==> config.mk <==
export PLATFORM = asap7
export DESIGN_NAME = missile_tracer
export DESIGN_NICKNAME = d
export VERILOG_FILES = /design/src/rtl/missile_pkg.sv /design/src/rtl/missile_tracer.sv
export SDC_FILE = /design/constraint.sdc
export NUM_CORES = 1
export LEC_CHECK = 0
export ABC_CLOCK_PERIOD_IN_PS = 730
export BUFFER_PORTS_ARGS = -buffer_cell BUFx2_ASAP7_75t_R
export CAP_MARGIN = 20
export CORE_ASPECT_RATIO = 0.75
export CORE_MARGIN = 1
export CORE_UTILIZATION = 50
export CORNER = BC
export DETAILED_ROUTE_END_ITERATION = 12
export PLACE_DENSITY = 0.74
export SLEW_MARGIN = 20
export SYNTH_ARGS = -nofsm -noshare
export SYNTH_HDL_FRONTEND = slang
export SYNTH_SLANG_ARGS = --single-unit
==> constraint.sdc <==
# times in ps, capacitances in fF
create_clock -name clk -period 730 [get_ports clk]
set_clock_uncertainty 10 [all_clocks]
set_input_delay 109.5 -clock clk [delete_from_list [all_inputs] [get_ports clk]]
set_output_delay 109.5 -clock clk [all_outputs]
set_load 1 [all_outputs]
==> src/rtl/missile_pkg.sv <==
// Shared constants, colour codes and the tracer FSM state type for the missile line engine.
package missile_pkg;

    localparam int X_W      = 9;
    localparam int Y_W      = 8;
    localparam int COLOR_W  = 3;

    localparam int SCREEN_W = 320;
    localparam int SCREEN_H = 240;

    localparam logic [2:0] BACK    = 3'b000;
    localparam logic [2:0] CITY    = 3'b010;
    localparam logic [2:0] MISSILE = 3'b101;
    localparam logic [2:0] DEFAULT = 3'b111;

    typedef enum logic [1:0] {IDLE, SETUP, STEP, FINISH} tracer_state_t;

endpackage

==> src/rtl/missile_tracer.sv <==
// Bresenham line engine emitting one registered pixel per cycle for vga_adapter.
// Optional `MISSILE_TRACER_CLIP_EN suppresses plot for pixels outside the 320x240 screen.
module missile_tracer #(
    parameter int X_W     = missile_pkg::X_W,
    parameter int Y_W     = missile_pkg::Y_W,
    parameter int COLOR_W = missile_pkg::COLOR_W
) (
    input  logic               clk,
    input  logic               rst,
    input  logic               cmd_valid,
    output logic               cmd_ready,
    input  logic [X_W-1:0]     x0,
    input  logic [X_W-1:0]     x1,
    input  logic [Y_W-1:0]     y0,
    input  logic [Y_W-1:0]     y1,
    input  logic [COLOR_W-1:0] cmd_color,
    input  logic               pix_stall,
    output logic [X_W-1:0]     pix_x,
    output logic [Y_W-1:0]     pix_y,
    output logic [COLOR_W-1:0] pix_color,
    output logic               plot,
    output logic               busy,
    output logic               done
);
    import missile_pkg::*;

    // Three guard bits keep 2*err and dx-dy sums in range for full-span lines.
    localparam int W = ((X_W > Y_W) ? X_W : Y_W) + 3;
    localparam logic signed [W-1:0] ZERO = '0;

    function automatic logic signed [W-1:0] abs_diff(input logic [W-1:0] a, input logic [W-1:0] b);
        return (a >= b) ? $signed(a - b) : $signed(b - a);
    endfunction

    tracer_state_t       state;
    logic [X_W-1:0]      x0_r, x1_r, cur_x;
    logic [Y_W-1:0]      y0_r, y1_r, cur_y;
    logic [COLOR_W-1:0]  color_r;
    logic                sx_neg, sy_neg;
    logic signed [W-1:0] dx, dy, err;
    logic signed [W-1:0] dx_setup, dy_setup, e2, err_next;
    logic                step_x, step_y, at_end, on_screen;

    assign cmd_ready = (state == IDLE);
    assign busy      = (state != IDLE);

    always_comb begin
        dx_setup = abs_diff(W'(x1_r), W'(x0_r));
        dy_setup = -abs_diff(W'(y1_r), W'(y0_r));
        e2       = err <<< 1;
        step_x   = (e2 >= dy);
        step_y   = (e2 <= dx);
        err_next = err + (step_x ? dy : ZERO) + (step_y ? dx : ZERO);
        at_end   = (cur_x == x1_r) && (cur_y == y1_r);
`ifdef MISSILE_TRACER_CLIP_EN
        on_screen = (32'(cur_x) < SCREEN_W) && (32'(cur_y) < SCREEN_H);
`else
        on_screen = 1'b1;
`endif
    end

    always_ff @(posedge clk) begin
        if (rst) begin
            state     <= IDLE;
            plot      <= 1'b0;
            done      <= 1'b0;
            pix_x     <= '0;
            pix_y     <= '0;
            pix_color <= '0;
            err       <= '0;
        end else begin
            plot <= 1'b0;
            case (state)
                IDLE: begin
                    if (cmd_valid) begin
                        x0_r    <= x0;
                        y0_r    <= y0;
                        x1_r    <= x1;
                        y1_r    <= y1;
                        color_r <= cmd_color;
                        state   <= SETUP;
                    end
                end
                SETUP: begin
                    dx     <= dx_setup;
                    dy     <= dy_setup;
                    err    <= dx_setup + dy_setup;
                    sx_neg <= (x1_r < x0_r);
                    sy_neg <= (y1_r < y0_r);
                    cur_x  <= x0_r;
                    cur_y  <= y0_r;
                    state  <= STEP;
                end
                STEP: begin
                    // A stalled cycle holds cur/err so the same pixel is offered again.
                    if (!pix_stall) begin
                        pix_x     <= cur_x;
                        pix_y     <= cur_y;
                        pix_color <= color_r;
                        plot      <= on_screen;
                        if (at_end) begin
                            state <= FINISH;
                        end else begin
                            err <= err_next;
                            if (step_x) cur_x <= sx_neg ? cur_x - 1'b1 : cur_x + 1'b1;
                            if (step_y) cur_y <= sy_neg ? cur_y - 1'b1 : cur_y + 1'b1;
                        end
                    end
                end
                FINISH: begin
                    // First FINISH cycle raises done; the second returns to IDLE so
                    // cmd_ready rises only after the done pulse.
                    if (!done) begin
                        done <= 1'b1;
                    end else begin
                        done  <= 1'b0;
                        state <= IDLE;
                    end
                end
                default: state <= IDLE;
            endcase
        end
    end

endmodule
==> results of run 1 <==
## layout by cell type (no fill, tap or decap), types with 4 or more instances in the layout
master	netlist	layout
AND2x2	42	42
AND3x1	32	31
AND4x1	4	4
AO21x1	93	93
AO221x1	5	5
AO22x1	10	10
AOI211x1	5	5
AOI21x1	17	17
AOI22x1	10	10
BUFx2	47	65
BUFx4	0	9
DFFHQNx1	109	109
FAx1	14	14
INVx1	94	94
MAJx2	36	36
NAND2x1	48	48
NOR2x1	62	62
OA211x2	39	39
OA21x2	32	32
OA31x2	4	4
OAI21x1	22	22
OAI22x1	4	4
OR2x2	28	28
OR3x1	39	39
OR4x1	9	9
XNOR2x1	4	4
XNOR2x2	39	39
XOR2x2	35	35
## stage by stage
stage                     cell area [sq um]  hold slack (ps)  util, %  worst slack [ps]  std cells
after floorplan                       113.7            30.30        -             136.2        913
after global placement                117.4            35.27    52.27             123.5       1025
after detailed placement              117.4            35.47    52.27             118.4       1025
after CTS                             120.0            36.47    53.41             119.3       1041
after global routing                  120.0            37.86    53.41             103.0       1041
final                                 120.0            36.77    53.41             119.6       1041
## cell type report
cell class	instances	area, sq um
Fill cell	1149	104.7
Multi-Input combinational cell	659	73.79
Sequential cell	109	31.78
Timing Repair Buffer	67	4.928
Inverter	94	4.112
Tap cell	96	2.799
Clock buffer	12	1.866
Clock inverter	4	0.7144
## how the worst min path moves through the flow
stage | from | to | slack [ps] | cells after the start
finish | cur_y[7] | cur_y[7] | 37 | 1
global route | cur_x[8] | cur_x[8] | 38 | 1
floorplan | cur_y[7] | cur_y[7] | 30 | 1
global placement | cur_x[8] | cur_x[8] | 35 | 1
CTS | cur_x[8] | cur_x[8] | 36 | 1
detailed placement | cur_x[8] | cur_x[8] | 35 | 1
## logic make-up after synthesis
kind of cell,Yosys count
fa+ha+maj,50
compound gates,254
flops,109
simple gates,277
xor+xnor,78
buf+inv,145
## worst max-delay path, delay by kind of cell, from the launching register on
kind                     cells  cell delay, ps
AO/OA/AOI/OAI                5             107
XOR/XNOR                     2              41
adder cells (fa/ha/maj)     12             309
buffers and inverters        2              38
flip-flops                   1              50
AND/OR/NAND/NOR              2              43
## sequential cells by signal, indices dropped and copies added (netlist names), 8 cells and up
register / flops
err: 11
cur_x: 9
dx: 9
dy: 9
pix_x: 9
x0_r: 9
x1_r: 9
cur_y: 8
pix_y: 8
y0_r: 8
y1_r: 8
## layer usage
metal	vias up	wire length [um]	track usage, %
M1	3125	-	-
M2	4367	1060	25.88
M5	2	21	1.271
M7	-	0	0
M6	0	0	0
M3	471	923	15.47
M4	32	248	3.369
==> qor.yml, run 1 <==
status: "finished clean"
r2r_end: "err[9]"
required_ps: 766
dp_hpwl_mm: 1.779
path_common_cell: "MAJx2"
worstSetupEndpointType: "flip-flop"
cts_max_path_buffers: 2
synth.top_cell.area_share_pct: 27.96
cp_slowest_stage_delay_ps: 64
grt_first_pass_wirelength_mm: 3.536
antenna_violating_nets_post_route: 0
grt_max_degree: 55
cts_max_level: 3
netlist_top_cells_count: "109 x DFFHQNx1, 94 x INVx1, 93 x AO21x1"
drive_above_1_share_pct: 37.04
io_buffers: 64
regToRegStartpoint: "err[3]"
core-area_sq_um: 224.6
synthTopCellsByArea: "DFFHQNx1 28%, AO21x1 7.2%, XNOR2x2 5.5%"
critPathCapture: "err[9]"
row_count: 48
critPathKind: "flip-flop to flip-flop"
worstPathArrival_ps: 646
async_reset_ff_share_pct: 0
drt-pass1-iter-count: 5
synthSimpleGateAreaFrac_pct: 22.25
yosysWarnings: 1
avgSynthCellArea_sq_um: 0.1245
routabilityCongestion: 0.6143
hold_viol_final: 0
syn_area_sq_um: 113.7
first_iter_violations: 253
syn_nets: 968
critPathMaxFanout: 11
die_x_um: 19.41
grt_overflow_total: 0
synth_ff_type: "DFFHQNx1"
area_delta_synth_final_pct: 5.553
rsz0062_at_grt: "no"
r2r_cells: 23
final_nets: 995
grt_pass1_vias: 6799
cap_violations: 0
drt-total-wl_mm: 2.255
synthAdderAreaFrac_pct: 6.669
clkSlewWorstSetupHoldPaths_ps: 27
num_antenna_cells: 0
track_usage_pct: 9.387
timing.final.crit_period_ps: 610.4
worstSkewPairLatency_ps: 53
cts_root_buffer: "BUFx4"
tightest_slew_ps: 149.6
cts_buffers: 9
seq_area_frac_synth_pct: 27.96
die_area_sq_um: 292.3
cp-start-kind: "flip-flop"
r2r_setup_slack_ps: 120
startpoint: "err[3]"
yosysUniqueCellTypes: 43
period_share_pct: 83.61
synth-seq-cells: 109
synth_xor_area_share_pct: 11.06
setup_viol: 0
yosysTopAreaCell: "DFFHQNx1"
path_cells: "INVx1 -> OA222x2 -> AOI221x1 -> MAJx2 -> MAJx2 -> MAJx2 -> MAJx2 -> OA21x2 -> AO21x1 -> OR2x2 -> FAx1 -> FAx1 -> INVx1 -> MAJx2 -> MAJx2 -> MAJx2 -> MAJx2 -> MAJx2 -> MAJx2 -> XNOR2x2 -> XNOR2x2 -> AND2x2 -> OA31x2"
via_per_inst: 7.682
ios: 65
cts-resized-gates: 0
synth_cells: 913
maxSlewHeadroom_pct: 53.26
hold_class: "flip-flop to flip-flop"
slowest_stage: "FAx1"
cts_setup_buffers: 0
yosysMostFrequentCell: "DFFHQNx1"
cts_tree: "done"
fmax_mhz: 1638
start_util_pct: 50.60
cts.sinks: 109
synth_comb_area_leader: "compound AO/OA/AOI/OAI gates"
hold_buffers: 0
synth_compound_area_share_pct: 24.92
slew_violations: 0
vias: 7997
drc: 0
dieHeight_um: 15.06
fin_tns_setup_ps: 0
wl_per_cell_um: 2.166
Power of run 1 is left out: the tool's default activity adds up to more than one toggle a clock period on the data nets, which glitch-free logic cannot reach.
==> inputs of run 2 (changes only) <==
--- a/config.mk
+++ b/config.mk
@@ -5,7 +5,8 @@
 export SDC_FILE = /design/constraint.sdc
 export NUM_CORES = 1
 export LEC_CHECK = 0
-export ABC_CLOCK_PERIOD_IN_PS = 730
+export ABC_AREA = 1
+export ABC_CLOCK_PERIOD_IN_PS = 590
 export BUFFER_PORTS_ARGS = -buffer_cell BUFx2_ASAP7_75t_R
 export CAP_MARGIN = 20
 export CORE_ASPECT_RATIO = 0.75
==> constraint.sdc (replaced) <==
# times in ps, capacitances in fF
create_clock -name clk -period 590 [get_ports clk]
set_clock_uncertainty 10 [all_clocks]
set_input_delay 88.5 -clock clk [delete_from_list [all_inputs] [get_ports clk]]
set_output_delay 88.5 -clock clk [all_outputs]
set_load 1 [all_outputs]
==> run 2 against run 1 <==
- final cell count is 24% higher
- final area rose by 16%
- hold slack lost 9.6 ps
- non-clock buffer count unchanged
- utilization increased by 0.58 points
- synthesized area is 16% higher
- wire length increased by 16%
- via count grew 17%
- register-to-register slack got worse by 43 ps
- critical path type unchanged
==> qor.yml, run 2 <==
period_share_pct: 87.07
fin_tns_setup_ps: 0
avgSynthCellArea_sq_um: 0.1135
yosysTopAreaCell: "DFFHQNx1"
vias: 9360
critPathKind: "flip-flop to flip-flop"
yosysUniqueCellTypes: 39
largest_reg_flops: 11
critPathMaxFanout: 9
cts_tree: "done"
cts_root_buffer: "BUFx4"
yosysMostFrequentCell: "NAND2x1"
final_nets: 1243
intPower_mw: 1.438
cts_setup_buffers: 0
seq_area_frac_synth_pct: 24.14
row_count: 51
start_util_pct: 51.18
synth_ff_type: "DFFHQNx1"
rsz0062_at_grt: "no"
antenna_violating_nets_post_route: 0
p_sw_mw: 1.346
power_density_mw_per_mm2: 20040
timing.final.crit_period_ps: 513.7
die_x_um: 20.74
synthTopCellsByArea: "DFFHQNx1 24%, NAND2x1 11%, NOR2x1 8.4%"
m2_length_mm: 1.141
synth_cells: 1160
tightest_slew_ps: 146.1
holdPathStages: 1
regToRegStartpoint: "err[2]"
core-area_sq_um: 257.3
combPwrFrac_pct: 73.0
dieHeight_um: 16.05
grt_overflow_total: 0
min-delay-start: "pix_color[0]"
hold_class: "flip-flop to flip-flop"
slowest_stage: "DFFHQNx1"
via_per_inst: 7.228
clkSlewWorstSetupHoldPaths_ps: 29
synth.top_cell.area_share_pct: 24.14
cap_violations: 0
first_iter_violations: 211
startpoint: "err[2]"
top_register: "err"
mostFrequentLayoutCells: "170 x NAND2x1, 168 x INVx1, 127 x NOR2x1, 109 x DFFHQNx1, 107 x OA21x2"
cts_max_path_buffers: 2
grt_first_pass_wirelength_mm: 4.213
grt_pass1_vias: 8579
pwr-share-clk_pct: 6.8
peakVddDrop_uv: 5660
required_ps: 625
hold_viol_final: 0
r2r_cells: 21
drc: 0
dp_hpwl_mm: 2.093
yosysWarnings: 1
wl_per_cell_um: 2.023
m4_wirelength_um: 270
cts_max_level: 3
syn_nets: 1215
num_antenna_cells: 0
drt-total-wl_mm: 2.620
syn_area_sq_um: 131.7
cts-resized-gates: 0
slew_violations: 0
cp_slowest_stage_delay_ps: 62
setup_viol: 0
seqPwrFrac_pct: 20.2
wl_m3_mm: 1.161
drive_above_1_share_pct: 27.66
cts_buffers: 9
die_area_sq_um: 332.9
ios: 65
maxSlewHeadroom_pct: 54.35
path_cells: "XNOR2x2 -> AND3x1 -> OA211x2 -> OA21x2 -> OAI21x1 -> OA211x2 -> NOR2x1 -> INVx1 -> NAND2x1 -> FAx1 -> NAND2x1 -> INVx1 -> FAx1 -> NOR2x1 -> OA22x2 -> AO221x1 -> AO21x1 -> OA21x2 -> AND3x1 -> OR3x1 -> AOI21x1"
cts.sinks: 109
routabilityCongestion: 0.6286
hold_buffers: 0
status: "finished clean"
cp-start-kind: "flip-flop"
area_delta_synth_final_pct: 5.503
async_reset_ff_share_pct: 0
worstPathArrival_ps: 549
worstSetupEndpointType: "flip-flop"
synth-seq-cells: 109
worstSkewPairLatency_ps: 56
track_usage_pct: 9.706
power_mw: 2.784
grt_max_degree: 43
fmax_mhz: 1947
drt-pass1-iter-count: 4
io_buffers: 64
switching_share_pct: 48.35
final_common_cell: "NAND2x1"
netlist_top_cells_count: "170 x NAND2x1, 168 x INVx1, 127 x NOR2x1"
leakagePower_nw: 88.62
[run 2: changes by cell type after synthesis, sizes merged, moves of 8 or more]
cell / change
NAND2: +122
INV: +77
OA21: +75
NOR2: +69
AOI21: +46
OR3: -38
OA211: -34
MAJ: -24
OAI21: +24
OR2: -22
XOR2: +20
AND2: -19
XNOR2: -13
OR4: -8
[run 2: path summary, 6_finish.rpt]
check            endpoint  slack [ps]
max                err[9]          76
min          pix_color[0]          27
max reg2reg        err[9]          76
min reg2reg  pix_color[0]          27
[run 2: cell type report]
| type | count | area [sq um] |
|---|---|---|
| fillers | 1353 | 118.4 |
| multi-input cells | 830 | 88.52 |
| flip-flops and latches | 109 | 31.78 |
| inverters | 171 | 7.538 |
| repair buffers | 67 | 4.986 |
| well taps | 102 | 2.974 |
| clock inverters | 6 | 1.764 |
| clock buffers | 10 | 1.356 |
[run 2: cells by family (layout without fill, tap and decap cells)]
logic type / Yosys count / in the layout / synth area share, %
compound gates: 343 / 343 / 27.73
buf+inv: 221 / 254 / 8.737
fa+ha+maj: 26 / 26 / 3.366
xor+xnor: 85 / 85 / 10.38
flops: 109 / 109 / 24.14
simple gates: 376 / 376 / 25.66
[run 2: power by group through the flow]
stage / Clock (mW) / Combinational (mW) / Sequential, mW
5_1_grt: 0.200 / 2.12 / 0.570
4_1_cts: 0.192 / 2.03 / 0.561
3_5_place_dp: 0 / 2.02 / 0.573
3_3_place_gp: 0 / 2.01 / 0.572
6_report: 0.189 / 2.03 / 0.562
2_1_floorplan: 0 / 1.90 / 0.520
[run 2: per-layer routing]
| layer | vias up | part of all wire, % | global-route usage [%] |
|---|---|---|---|
| M7 | - | 0 | 0 |
| M6 | 0 | 0 | 0 |
| M5 | 0 | 1.8 | 1.850 |
| M4 | 60 | 10 | 2.538 |
| M3 | 488 | 44 | 17.91 |
| M2 | 5074 | 44 | 25.07 |
| M1 | 3738 | - | - |
[run 2: stage by stage]
stage	cells	hold WS, ps	instance area, sq um	setup slack (ps)	util [%]
final	1295	27.21	138.9	76.29	54.00
after global routing	1295	27.98	138.9	61.84	54.00
after CTS	1295	27.16	138.9	80.16	54.00
after detailed placement	1279	26.44	135.8	79.62	52.78
after global placement	1279	26.00	135.8	88.20	52.78
after floorplan	1160	25.12	131.7	106.7	-
[run 2: critical path, delay by kind of cell (launching register included)]
kind / cells / cell delay, ps
buffers and inverters: 2 / 47
AO/OA/AOI/OAI: 9 / 160
XOR/XNOR: 1 / 32
AND/OR/NAND/NOR: 7 / 112
adder cells (fa/ha/maj): 2 / 78
flip-flops: 1 / 62
Note: power is estimated with default switching activity, not from simulation.
==> inputs of run 3 (changes only) <==
--- a/config.mk
+++ b/config.mk
@@ -15,6 +15,7 @@
 export CORNER = BC
 export DETAILED_ROUTE_END_ITERATION = 12
 export PLACE_DENSITY = 0.74
+export REMOVE_ABC_BUFFERS = 1
 export SLEW_MARGIN = 20
 export SYNTH_ARGS = -nofsm -noshare
 export SYNTH_HDL_FRONTEND = slang
==> run 3 against run 2 <==
- sequential share of layout area increased by 0.082 points
- via count decreased by 2.2%
- clock power decreased by 15%
- register-to-register slack improved by 8 ps
- critical path type unchanged
- largest cell class unchanged
- largest power group unchanged
==> qor.yml, run 3 (synthesis results as in run 2) <==
num-fill-cells: 1413
status: "finished clean"
first_iter_violations: 235
die_area_sq_um: 332.9
cp_slowest_stage_delay_ps: 64
drt-pass1-iter-count: 4
largest_reg_flops: 11
start_util_pct: 51.18
leakagePower_nw: 88.49
clkSlewWorstSetupHoldPaths_ps: 25
worstSetupEndpointType: "flip-flop"
slew_violations: 0
grt_pass1_vias: 8246
min-delay-start: "pix_color[0]"
cts_setup_buffers: 0
drive_above_1_share_pct: 27.84
grt_overflow_total: 0
p_sw_mw: 1.309
critPathKind: "flip-flop to flip-flop"
cts_tree: "done"
seqPwrFrac_pct: 20.6
path_cells: "OR2x2 -> AND3x1 -> OA211x2 -> OA21x2 -> OAI21x1 -> OA211x2 -> NOR2x1 -> INVx1 -> NAND2x1 -> FAx1 -> NAND2x1 -> INVx1 -> FAx1 -> NOR2x1 -> OA22x2 -> AO221x1 -> AO21x1 -> OA21x2 -> AND3x1 -> OR3x1 -> AOI21x1"
antenna_violating_nets_post_route: 0
combPwrFrac_pct: 73.5
cts_root_buffer: "BUFx4"
hold_viol_final: 0
wl_m3_mm: 1.088
core-area_sq_um: 257.3
cp-start-kind: "flip-flop"
cts-resized-gates: 0
cp_num_cells: 21
vias: 9156
dp_hpwl_mm: 2.013
slowest_stage: "DFFHQNx1"
peakVddDrop_uv: 4412
routabilityCongestion: 0.5876
fmax_mhz: 1976
regToRegStartpoint: "err[3]"
pwr-share-clk_pct: 5.9
cts_max_level: 3
final_util_pct: 53.80
final_common_cell: "NAND2x1"
cts.sinks: 109
cts_max_path_buffers: 2
path_delay_family: "compound AO/OA/AOI/OAI gates"
row_count: 51
switching_share_pct: 48.08
ios: 65
final_nets: 1246
required_ps: 625
wl_per_cell_um: 1.918
setup_viol: 0
m2_length_mm: 1.115
num_antenna_cells: 0
die_x_um: 20.74
period_share_pct: 85.78
critPathMaxFanout: 9
rsz0062_at_grt: "no"
maxSlewHeadroom_pct: 48.77
grt_first_pass_wirelength_mm: 3.986
tightest_slew_ps: 163.9
track_usage_pct: 9.164
area_delta_synth_final_pct: 5.127
cap_violations: 0
startpoint: "err[3]"
via_per_inst: 7.054
dieHeight_um: 16.05
fin_tns_setup_ps: 0
worstPathArrival_ps: 541
intPower_mw: 1.414
hold_class: "flip-flop to flip-flop"
cts_buffers: 9
worstSkewPairLatency_ps: 53
mostFrequentLayoutCells: "170 x NAND2x1, 168 x INVx1, 127 x NOR2x1, 109 x DFFHQNx1, 107 x OA21x2"
top_register: "err"
m4_wirelength_um: 250
r2r_cells: 21
io_buffers: 64
path_buf_inv: 2
holdPathStages: 1
grt_max_degree: 37
drc: 0
drt-total-wl_mm: 2.490
power_density_mw_per_mm2: 19680
timing.final.crit_period_ps: 506.1
hold_buffers: 0
-- run 3: area by class of cell --
| class | instances | area [sq um] | share of cell area [%] |
|---|---|---|---|
| Tap cell | 102 | 2.974 | 2.149 |
| Clock inverter | 7 | 1.443 | 1.043 |
| Inverter | 171 | 7.538 | 5.446 |
| Timing Repair Buffer | 70 | 5.249 | 3.792 |
| Multi-Input combinational cell | 830 | 88.52 | 63.95 |
| Sequential cell | 109 | 31.78 | 22.96 |
| Clock buffer | 9 | 0.9185 | 0.6636 |
-- run 3: path summary, 6_finish.rpt --
kind	slack, ps	endpoint
max	84	err[9]
min	27	pix_color[0]
max reg2reg	84	err[9]
min reg2reg	27	pix_color[0]
-- run 3: metrics by stage --
step / std cells / hold WS, ps / worst slack [ps] / instance area [sq um] / power [mW]
after floorplan: 1110 / 25.12 / 69.30 / 127.7 / 2.402
after global placement: 1282 / 26.16 / 89.75 / 136.1 / 2.558
after detailed placement: 1282 / 26.88 / 81.92 / 136.1 / 2.572
after CTS: 1298 / 27.60 / 84.09 / 138.4 / 2.727
after global routing: 1298 / 28.92 / 65.61 / 138.4 / 2.834
final: 1298 / 27.38 / 83.91 / 138.4 / 2.724
-- run 3: layer usage --
| metal | part of all wire, % | vias to the layer above | global-route usage [%] |
|---|---|---|---|
| M1 | - | 3742 | - |
| M2 | 45 | 4919 | 23.95 |
| M3 | 44 | 461 | 16.41 |
| M4 | 10 | 34 | 3.158 |
| M5 | 1.4 | 0 | 1.326 |
| M6 | 0 | 0 | 0 |
| M7 | 0 | - | 0 |
-- run 3: power groups by stage --
stage | Sequential (mW) | Clock (mW) | Combinational (mW)
after floorplan | 0.554 | 0 | 1.85
after global placement | 0.571 | 0 | 1.99
after detailed placement | 0.572 | 0 | 2.00
after CTS | 0.560 | 0.163 | 2.00
after global routing | 0.569 | 0.171 | 2.09
final | 0.561 | 0.160 | 2.00
